File: config.mk
export PLATFORM = ihp-sg13g2
export DESIGN_NAME = spmv_job_ctrl_flat
export DESIGN_NICKNAME = d
export VERILOG_FILES = /design/src/rtl/spmv_job_ctrl_if.sv /design/src/rtl/spmv_job_ctrl.sv /design/src/flat_wrapper.sv
export SDC_FILE = /design/constraint.sdc
export NUM_CORES = 1
export LEC_CHECK = 0
export BUFFER_PORTS_ARGS = -buffer_cell sg13g2_buf_4
export CORE_AREA = 18 18 434 437
export DETAILED_ROUTE_END_ITERATION = 6
export DIE_AREA = 0 0 452 455
export PLACE_DENSITY = 0.35
export SYNTH_ARGS = -nofsm -noshare
export SYNTH_HDL_FRONTEND = slang
export SYNTH_SLANG_ARGS = --single-unit
File: constraint.sdc
create_clock -name i_clk -period 3.3 [get_ports i_clk]
set_clock_uncertainty 0.05 [all_clocks]
set_input_delay 0.495 -clock i_clk [delete_from_list [all_inputs] [get_ports i_clk]]
set_output_delay 0.495 -clock i_clk [all_outputs]
set_load 0.01 [all_outputs]
File: src/rtl/spmv_job_ctrl_if.sv
// SRAM A/B ports and SpMV engine handshake between the job controller and its neighbours.
// The master side is the job controller; the slave side is the SRAMs plus engine.
interface spmv_job_ctrl_if #(
   parameter int DATA_W = 256,
   parameter int ADDR_W = 5
);
   logic [DATA_W-1:0] i_read_data_A;
   logic [DATA_W-1:0] i_read_data_B;
   logic [ADDR_W-1:0] o_address_A;
   logic              o_wr_en_A;
   logic [DATA_W-1:0] o_write_data_A;
   logic [ADDR_W-1:0] o_address_B;
   logic              o_wr_en_B;
   logic [DATA_W-1:0] o_write_data_B;
   logic              o_eng_start;
   logic              o_eng_abort;
   logic              i_eng_done;
   logic [ADDR_W-1:0] i_eng_addr_A;
   logic [ADDR_W-1:0] i_eng_addr_B;
   logic              i_eng_wr_en_B;
   logic [DATA_W-1:0] i_eng_wdata_B;

   modport master (
      input  i_read_data_A, i_read_data_B, i_eng_done, i_eng_addr_A, i_eng_addr_B,
             i_eng_wr_en_B, i_eng_wdata_B,
      output o_address_A, o_wr_en_A, o_write_data_A, o_address_B, o_wr_en_B,
             o_write_data_B, o_eng_start, o_eng_abort
   );

   modport slave (
      output i_read_data_A, i_read_data_B, i_eng_done, i_eng_addr_A, i_eng_addr_B,
             i_eng_wr_en_B, i_eng_wdata_B,
      input  o_address_A, o_wr_en_A, o_write_data_A, o_address_B, o_wr_en_B,
             o_write_data_B, o_eng_start, o_eng_abort
   );
endinterface

File: src/rtl/spmv_job_ctrl.sv
// SpMV job controller: polls a mailbox doorbell, runs the engine under a cycle timeout,
// then writes a status word back to the mailbox.
//
// state | meaning
// WAIT  | idle gap between mailbox polls
// POLL  | mailbox address presented on SRAM A
// CHECK | mailbox word returned; doorbell == 1 launches a job
// START | one-cycle engine start pulse, run counter cleared
// RUN   | engine owns SRAM A address and SRAM B port; watch done / timeout
// WB    | status word written to the mailbox (clears the doorbell)
// DONE  | one-cycle done pulse, job counter advances
module spmv_job_ctrl #(
   parameter int          DATA_W    = 256,
   parameter int          ADDR_W    = 5,
   parameter int          MBOX_ADDR = 0,
   parameter int          POLL_GAP  = 4,
   parameter int          TIMEOUT_W = 24,
   parameter int unsigned TIMEOUT   = 2**TIMEOUT_W - 1
) (
   input  logic                i_clk,
   input  logic                i_rstn,
   spmv_job_ctrl_if.master     bus,
   output logic [2:0]          o_state,
   output logic                o_busy,
   output logic                o_done,
   output logic                o_timeout,
   output logic [15:0]         o_job_count
);
   typedef enum logic [2:0] {
      S_WAIT  = 3'd0,
      S_POLL  = 3'd1,
      S_CHECK = 3'd2,
      S_START = 3'd3,
      S_RUN   = 3'd4,
      S_WB    = 3'd5,
      S_DONE  = 3'd6
   } state_t;

   localparam int GAP_W = (POLL_GAP > 1) ? $clog2(POLL_GAP) : 1;
   localparam logic [GAP_W-1:0]     GAP_LOAD = GAP_W'(POLL_GAP - 1);
   localparam logic [TIMEOUT_W-1:0] TMO_LAST = TIMEOUT_W'(TIMEOUT - 1);
   localparam logic [TIMEOUT_W-1:0] TMO_SAT  = TIMEOUT_W'(TIMEOUT);
   localparam logic [ADDR_W-1:0]    MBOX     = ADDR_W'(MBOX_ADDR);

   state_t                 state;
   logic [GAP_W-1:0]       gap_cnt;
   logic [TIMEOUT_W-1:0]   run_cnt;
   logic [7:0]             status;
   logic                   hit_tmo;
   logic [DATA_W-1:0]      wb_word;
   logic                   unused_rd;

   assign unused_rd = ^{bus.i_read_data_A[DATA_W-1:32], bus.i_read_data_B};

   // done has priority over timeout in the same RUN cycle
   assign hit_tmo = (state == S_RUN) && !bus.i_eng_done && (run_cnt == TMO_LAST);

   always_ff @(posedge i_clk) begin
      if (!i_rstn) begin
         state       <= S_WAIT;
         gap_cnt     <= GAP_LOAD;
         run_cnt     <= '0;
         status      <= '0;
         o_timeout   <= 1'b0;
         o_job_count <= '0;
      end else begin
         case (state)
            S_WAIT: begin
               if (gap_cnt == '0) state <= S_POLL;
               else               gap_cnt <= gap_cnt - 1'b1;
            end
            S_POLL: state <= S_CHECK;
            S_CHECK: begin
               if (bus.i_read_data_A[31:0] == 32'd1) begin
                  state <= S_START;
               end else begin
                  state   <= S_WAIT;
                  gap_cnt <= GAP_LOAD;
               end
            end
            S_START: begin
               run_cnt   <= '0;
               o_timeout <= 1'b0;
               state     <= S_RUN;
            end
            S_RUN: begin
               if (run_cnt != TMO_SAT) run_cnt <= run_cnt + 1'b1;
               if (bus.i_eng_done) begin
                  status <= 8'h01;
                  state  <= S_WB;
               end else if (hit_tmo) begin
                  status    <= 8'h02;
                  o_timeout <= 1'b1;
                  state     <= S_WB;
               end
            end
            S_WB: state <= S_DONE;
            S_DONE: begin
               o_job_count <= o_job_count + 16'd1;
               state       <= S_WAIT;
               gap_cnt     <= GAP_LOAD;
            end
            default: begin
               state   <= S_WAIT;
               gap_cnt <= GAP_LOAD;
            end
         endcase
      end
   end

   always_comb begin
      wb_word        = '0;
      wb_word[63:40] = 24'(run_cnt);
      wb_word[39:32] = status;
   end

   // SRAM/engine ports are decoded from the registered state; RUN passes the engine through
   assign bus.o_address_A    = (state == S_RUN) ? bus.i_eng_addr_A : MBOX;
   assign bus.o_wr_en_A      = (state == S_WB);
   assign bus.o_write_data_A = (state == S_WB) ? wb_word : '0;
   assign bus.o_address_B    = (state == S_RUN) ? bus.i_eng_addr_B : '0;
   assign bus.o_wr_en_B      = (state == S_RUN) && bus.i_eng_wr_en_B;
   assign bus.o_write_data_B = (state == S_RUN) ? bus.i_eng_wdata_B : '0;
   assign bus.o_eng_start    = (state == S_START);
   assign bus.o_eng_abort    = hit_tmo;

   assign o_state = state;
   assign o_busy  = (state == S_START) || (state == S_RUN);
   assign o_done  = (state == S_DONE);
endmodule

File: src/flat_wrapper.sv
// flat-port wrapper written by rule: the top's interface ports become plain ports
module spmv_job_ctrl_flat 
#(
   parameter int          DATA_W    = 256,
   parameter int          ADDR_W    = 5,
   parameter int          MBOX_ADDR = 0,
   parameter int          POLL_GAP  = 4,
   parameter int          TIMEOUT_W = 24,
   parameter int unsigned TIMEOUT   = 2**TIMEOUT_W - 1
)
  (i_clk, i_rstn, o_state, o_busy, o_done, o_timeout, o_job_count, bus_i_read_data_A, bus_i_read_data_B, bus_i_eng_done, bus_i_eng_addr_A, bus_i_eng_addr_B, bus_i_eng_wr_en_B, bus_i_eng_wdata_B, bus_o_address_A, bus_o_wr_en_A, bus_o_write_data_A, bus_o_address_B, bus_o_wr_en_B, bus_o_write_data_B, bus_o_eng_start, bus_o_eng_abort);
  spmv_job_ctrl_if #(.DATA_W(DATA_W), .ADDR_W(ADDR_W)) bus_i ();
  input  logic i_clk;
  input  logic i_rstn;
  output logic [2:0] o_state;
  output logic o_busy;
  output logic o_done;
  output logic o_timeout;
  output logic [15:0] o_job_count;
  input wire logic [$bits(bus_i.i_read_data_A)-1:0] bus_i_read_data_A;
  input wire logic [$bits(bus_i.i_read_data_B)-1:0] bus_i_read_data_B;
  input wire logic [$bits(bus_i.i_eng_done)-1:0] bus_i_eng_done;
  input wire logic [$bits(bus_i.i_eng_addr_A)-1:0] bus_i_eng_addr_A;
  input wire logic [$bits(bus_i.i_eng_addr_B)-1:0] bus_i_eng_addr_B;
  input wire logic [$bits(bus_i.i_eng_wr_en_B)-1:0] bus_i_eng_wr_en_B;
  input wire logic [$bits(bus_i.i_eng_wdata_B)-1:0] bus_i_eng_wdata_B;
  output wire logic [$bits(bus_i.o_address_A)-1:0] bus_o_address_A;
  output wire logic [$bits(bus_i.o_wr_en_A)-1:0] bus_o_wr_en_A;
  output wire logic [$bits(bus_i.o_write_data_A)-1:0] bus_o_write_data_A;
  output wire logic [$bits(bus_i.o_address_B)-1:0] bus_o_address_B;
  output wire logic [$bits(bus_i.o_wr_en_B)-1:0] bus_o_wr_en_B;
  output wire logic [$bits(bus_i.o_write_data_B)-1:0] bus_o_write_data_B;
  output wire logic [$bits(bus_i.o_eng_start)-1:0] bus_o_eng_start;
  output wire logic [$bits(bus_i.o_eng_abort)-1:0] bus_o_eng_abort;
  assign bus_i.i_read_data_A = bus_i_read_data_A;
  assign bus_i.i_read_data_B = bus_i_read_data_B;
  assign bus_i.i_eng_done = bus_i_eng_done;
  assign bus_i.i_eng_addr_A = bus_i_eng_addr_A;
  assign bus_i.i_eng_addr_B = bus_i_eng_addr_B;
  assign bus_i.i_eng_wr_en_B = bus_i_eng_wr_en_B;
  assign bus_i.i_eng_wdata_B = bus_i_eng_wdata_B;
  assign bus_o_address_A = bus_i.o_address_A;
  assign bus_o_wr_en_A = bus_i.o_wr_en_A;
  assign bus_o_write_data_A = bus_i.o_write_data_A;
  assign bus_o_address_B = bus_i.o_address_B;
  assign bus_o_wr_en_B = bus_i.o_wr_en_B;
  assign bus_o_write_data_B = bus_i.o_write_data_B;
  assign bus_o_eng_start = bus_i.o_eng_start;
  assign bus_o_eng_abort = bus_i.o_eng_abort;
  spmv_job_ctrl #(.DATA_W(DATA_W), .ADDR_W(ADDR_W), .MBOX_ADDR(MBOX_ADDR), .POLL_GAP(POLL_GAP), .TIMEOUT_W(TIMEOUT_W), .TIMEOUT(TIMEOUT)) u_core (.i_clk(i_clk), .i_rstn(i_rstn), .bus(bus_i), .o_state(o_state), .o_busy(o_busy), .o_done(o_done), .o_timeout(o_timeout), .o_job_count(o_job_count));
endmodule
==> results of run 1 <==
## worst max-delay path, delay by kind of cell, from the launching register on
| family | cells | cell delay, ns |
|---|---|---|
| AND/OR/NAND/NOR | 3 | 1.01 |
| buffers and inverters | 4 | 0.67 |
| flip-flops | 1 | 0.28 |
## final cells by class
cell class	count	share of cell area
inverter	19	0.00536
sequential	48	0.122
clock buffer	9	0.0211
multi-input combinational	517	0.254
timing repair buffer	687	0.493
tie	278	0.105
antenna	2	0.000564
## flip-flops by register name, summed over array words and instances (netlist names)
| name | cells |
|---|---|
| u_core.run_cnt | 24 |
| u_core.o_job_count | 16 |
| u_core.o_state | 3 |
| u_core.gap_cnt | 2 |
| u_core.status | 2 |
| u_core.o_timeout | 1 |
## stage by stage
stage               total power [mW]   util  worst slack [ns]
CTS                             1.71  0.112             0.439
detailed placement              1.10  0.109             0.632
finish                          1.72  0.112             0.614
global route                    1.78  0.112             0.386
global placement                1.10  0.109             0.714
floorplan                      0.935      -              1.75
## layer usage
layer	global-route usage	share of wire	wire, um	vias to the layer above
Metal5	0.00168	0.0033	417	-
Metal3	0.144	0.53	66200	93
Metal4	0.00230	0.016	1980	8
Metal2	0.157	0.45	56400	3566
Metal1	-	-	-	3632
## cells by family after synthesis
group	after synthesis
AOI/OAI and AO/OA	50
muxes	3
and+or+nand+nor	449
buffers and inverters	304
DFF	48
xor gates and xnor gates	15
other	2
## placed cells by master, fill, tap and decap left out, drive strengths merged, types with 2 or more instances in the layout
cell,n
a21o,7
a21oi,23
and2,311
and3,6
and4,7
antennanp,2
buf,696
dfrbpq,48
inv,19
mux2,3
nand2,17
nand2b,3
nand3,19
nand3b,3
nand4,12
nor2,37
nor2b,3
nor3,10
nor4,10
o21ai,18
or3,8
or4,2
tiehi,48
tielo,230
xnor2,12
xor2,3
## final timing paths
check | to | cells past startpoint | slack (ns)
worst max-delay path | bus_o_write_data_B[229] | 7 | 0.61
worst max register to register | u_core.run_cnt[6] | 8 | 1.21
worst min register to register | u_core.status[0] | 2 | 0.26
worst min-delay path | u_core.status[0] | 2 | 0.26
## power breakdown
part | switching (mW) | total [mW] | internal (mW)
clock | 0.205 | 0.611 | 0.397
combinational | 0.134 | 0.313 | 0.178
sequential | 0.00443 | 0.798 | 0.794
==> results.toml, run 1 <==
[status]
outcome = "completed"

[grt]
grt_overflow = 0
grt_pass1_wl_mm = 145
grt_use_total = 0.0761
grt_pass1_vias = 8255
antenna_found_initial = 2
grt_max_degree = 9

[floorplan]
io_pins = 1330
placementRows = 110
start_util = 0.0552
n_tap_cell = 0
fp.coreArea_um2 = 173000
die_w_um = 452
die_h_um = 455
design.die.area_um2 = 206000

[clock_network]
cts_sinks = 48
postCtsHoldBufs = 0
cts_tree = "done"
clkTransAtPathRegs_ns = 0.02
clock_path_buffers = 2
cts_resized = 0
clk_latency_ns = 0.17
cts_setup_buffers = 0
cts_buffers = 9
root_buffer = "buf_16"
cts_max_level = 3

[drt]
first_pass_iters = 4
drtIter0Drc = 437
avgViaCountPerCell = 4.68
vias = 7299
wl_per_cell_um = 80.1
drc = 0
routed_wl_mm = 125
drtAntennaViolNets = 0

[synth]
ys_ff_latch = 48
synth_top_area_cell = "and2_1"
yosysTopAreaCellShare = 0.296
synth_top_flop_cell = "dfrbpq_1"
yosysWarnings = 1
avgSynthCellArea_um2 = 11.0
yosysSeqAreaShare = 0.246
synthTopCellsByArea = "and2_1 30%, dfrbpq_1 25%, buf_1 20%, nor2_1 2.7%, a21oi_1 2.2%"
synthTopCellsByCount = "311 x and2_1, 267 x buf_1, 48 x dfrbpq_1, 36 x nor2_1, 23 x a21oi_1"
synthMuxAreaShare = 0.00571
synth_xor_area_frac = 0.0228
syn_inst = 871
synth_comb_area_leader = "simple AND/OR/NAND/NOR gates"
synth.most_common_cell = "and2_1"
synth_simple_gate_area_frac = 0.434
synth_cell_type_count = 33
synthesis.area_um2 = 9540
synth-compound-area-share = 0.0510

[timing]
rsz0062_at_grt = "no"
slew_viol_final = 0
post-route-period-util = 0.814
hold_slack_ns = 0.258
setup_viol = 0
hold_viol_final = 0
setup-tns-final_ns = 0
worst_pin_slew_ns = 0.815
drv_fanout = 0
period_needed_ns = 2.69
fmax_mhz = 372
maxSlewHeadroom = 0.675

[critical_path]
cp_max_fo = 8
cp.required_ns = 2.75
endpoint_kind = "output pin"
path_cells = "or2_1 -> nor2_1 -> buf_2 -> buf_1 -> buf_1 -> and2_1 -> buf_4"
reg2reg_from = "u_core.o_state[2]"
crit_type = "register to output pin"
crit_path_frequent_cell = "buf_1"
max_stage_delay_ns = 0.62
crit_path_start = "u_core.o_state[0]"
start_kind = "register"
crit_slowest_cell = "nor2_1"
cp.arrival_ns = 2.14

[flow_run]
drv_cap = 0

[pwr]
power.leakage_nw = 9700
p_per_area_nw_per_um2 = 89.2
vdd_drop_max_v = 0.00138

[worst_hold_path]
hold_path_class = "register to register"
min-delay-start = "u_core.status[0]"

[place]
post_dp_cell_area_um2 = 18900
place.gp.congestion = 0.630
dpl.hpwl_mm = 120
placed_cells = 1549
port_buffers = 619

[final_layout]
final_cell_area_um2 = 19300
n_fill_cell = 13200
area_growth_pct = 102
stdcell_count = 1560
drive_gt1_frac = 0.409
ff_latch_area_um2 = 2350
final_nets = 2342
multiInputGateArea_um2 = 4900
No activity file was read; power rests on OpenSTA's default activity.
==> inputs of run 2 (changes only) <==
--- a/config.mk
+++ b/config.mk
@@ -5,6 +5,7 @@
 export SDC_FILE = /design/constraint.sdc
 export NUM_CORES = 1
 export LEC_CHECK = 0
+export ABC_AREA = 1
 export BUFFER_PORTS_ARGS = -buffer_cell sg13g2_buf_4
 export CORE_AREA = 18 18 434 437
 export DETAILED_ROUTE_END_ITERATION = 6
==> constraint.sdc (replaced) <==
create_clock -name i_clk -period 2.6 [get_ports i_clk]
set_clock_uncertainty 0.05 [all_clocks]
set_input_delay 0.39 -clock i_clk [delete_from_list [all_inputs] [get_ports i_clk]]
set_output_delay 0.39 -clock i_clk [all_outputs]
set_load 0.01 [all_outputs]
==> run 2 against run 1 <==
Compared with the run above:
- clock-buffer cell count did not move
- die area did not move
- sequential share of layout area is 0.23 points higher
- cell count grew 0.32%
- largest cell class unchanged
- area after synthesis fell by 5.2%
- sequential cell count did not move
==> results.toml, run 2 <==
[status]
outcome = "completed"

[critical_path]
crit_slowest_cell = "buf_1"
cp.arrival_ns = 1.78
crit_family = "buffers and inverters"
endpoint_kind = "output pin"
path_cells = "buf_1 -> inv_1 -> nor2_1 -> inv_1 -> buf_2 -> buf_1 -> buf_1 -> nor2_1 -> buf_4"
cp_max_fo = 8
crit_buf_inv = 7
crit_type = "register to output pin"
max_stage_delay_ns = 0.25
crit_path_frequent_cell = "buf_1"
cp.required_ns = 2.16
start_kind = "register"

[final_layout]
multiInputGateArea_um2 = 4430
final_nets = 2349
stdcell_count = 1565
antenna_cells = 0
final_cell_mix = "622 x buf_4, 278 x nor2b_1, 230 x tielo, 69 x nor2_1, 52 x buf_1"
ff_latch_area_um2 = 2350
largest_register_ff_count = 24
final_common_cell = "buf_4"
fin_util = 0.110
area_growth_pct = 110
final_cell_area_um2 = 18900
regMostFlops = "u_core.run_cnt"
n_fill_cell = 13200
drive_gt1_frac = 0.415

[timing]
setup_ws_ns = 0.384
maxSlewHeadroom = 0.832
slew_viol_final = 0
setup-tns-final_ns = 0
hold_viol_final = 0
worst_pin_slew_ns = 0.421
rsz0062_at_grt = "no"
hold_slack_ns = 0.240
fmax_mhz = 451
period_needed_ns = 2.22
drv_fanout = 0
post-route-period-util = 0.852
setup_viol = 0

[clock_network]
cts_setup_buffers = 0
cts_tree = "done"
cts_resized = 0
clock_path_buffers = 2
root_buffer = "buf_16"
clkTransAtPathRegs_ns = 0.03
clk_latency_ns = 0.17
cts_buffers = 9
postCtsHoldBufs = 0
cts_sinks = 48
cts_max_level = 3

[grt]
grt_use_total = 0.0777
grt_max_degree = 9
grt_overflow = 0
grt_pass1_vias = 8023
grt_pass1_wl_mm = 147
antenna_found_initial = 0

[place]
dpl.hpwl_mm = 125
post_dp_cell_area_um2 = 18500
placed_cells = 1556
port_buffers = 619
pre_cts_ws_ns = 0.580
place.gp.congestion = 0.618

[synth]
avgSynthCellArea_um2 = 10.4
syn_inst = 870
yosysWarnings = 1
synth_cell_type_count = 27
synthTopCellsByCount = "278 x nor2b_1, 268 x buf_1, 69 x nor2_1, 50 x inv_1, 48 x dfrbpq_1"
synth.most_common_cell = "nor2b_1"
ys_ff_latch = 48
yosysSeqAreaShare = 0.260
synthTopCellsByArea = "nor2b_1 28%, dfrbpq_1 26%, buf_1 22%, nor2_1 5.5%, nor3_1 4.0%"
yosysTopAreaCellShare = 0.279
synth_top_flop_cell = "dfrbpq_1"
synth_top_area_cell = "nor2b_1"
synthesis.area_um2 = 9040

[drt]
routed_wl_mm = 128
drtIter0Drc = 410
vias = 7203
metal2_length_mm = 58.0
metal4_length_mm = 2.32
drtAntennaViolNets = 0
metal3_length_mm = 67.3
drc = 0
avgViaCountPerCell = 4.60
first_pass_iters = 4
wl_per_cell_um = 81.8

[floorplan]
die_h_um = 455
design.die.area_um2 = 206000
placementRows = 110
n_tap_cell = 0
start_util = 0.0523
io_pins = 1330
fp.coreArea_um2 = 173000
die_w_um = 452

[pwr]
p_sw_mw = 0.604
pwr-share-clk = 0.304
p_int_mw = 1.92
p_total_mw = 2.53
p_per_area_nw_per_um2 = 134
seq_power_share = 0.414
power.leakage_nw = 9720
p_comb_frac = 0.282
vdd_drop_max_v = 0.00249
switching_share = 0.238

[flow_run]
drv_cap = 0

[worst_hold_path]
hold_path_class = "register to register"
## run 2: final cells by class
class,count,share of cell area
flip-flops and latches,48,0.124
repair buffers,679,0.499
multi-input cells,499,0.234
clock buffers,9,0.0215
tie cells,278,0.106
inverters,52,0.0153
## run 2: power by group through the flow
stage | logic, mW | clock network, mW | registers (mW)
6_report | 0.713 | 0.771 | 1.05
5_1_grt | 0.762 | 0.806 | 1.05
4_1_cts | 0.700 | 0.779 | 1.05
3_5_place_dp | 0.698 | 0 | 1.05
3_3_place_gp | 0.697 | 0 | 1.06
2_1_floorplan | 0.316 | 0 | 1.05
## run 2: layer usage
| layer | up-vias | share of wire | track usage |
|---|---|---|---|
| Metal1 | 3587 | - | - |
| Metal4 | 6 | 0.018 | 0.000480 |
| Metal3 | 111 | 0.53 | 0.148 |
| Metal2 | 3499 | 0.45 | 0.163 |
| Metal5 | - | 0.0032 | 0 |
## run 2: logic make-up after synthesis
kind of cell | Yosys count | share of synthesized area
AO/OA/AOI/OAI | 30 | 0.0307
buffers and inverters | 321 | 0.248
flip-flops | 48 | 0.260
other | 2 | 0.00161
AND/OR/NAND/NOR | 469 | 0.459
## run 2: final timing paths
path / start / endpoint / slack, ns / cells past startpoint
setup reg to reg: u_core.o_state[1] / u_core.o_job_count[15] / 0.64 / 9
setup / recovery: u_core.o_state[2] / bus_o_write_data_A[47] / 0.38 / 9
hold / removal: u_core.run_cnt[4] / u_core.run_cnt[4] / 0.24 / 2
hold reg to reg: u_core.run_cnt[4] / u_core.run_cnt[4] / 0.24 / 2
## run 2: tightest hold or removal path, cell delays in order (launching register included)
cell,delay [ns]
dfrbpq_1,0.18
a21oi_1,0.05
nor3_1,0.03
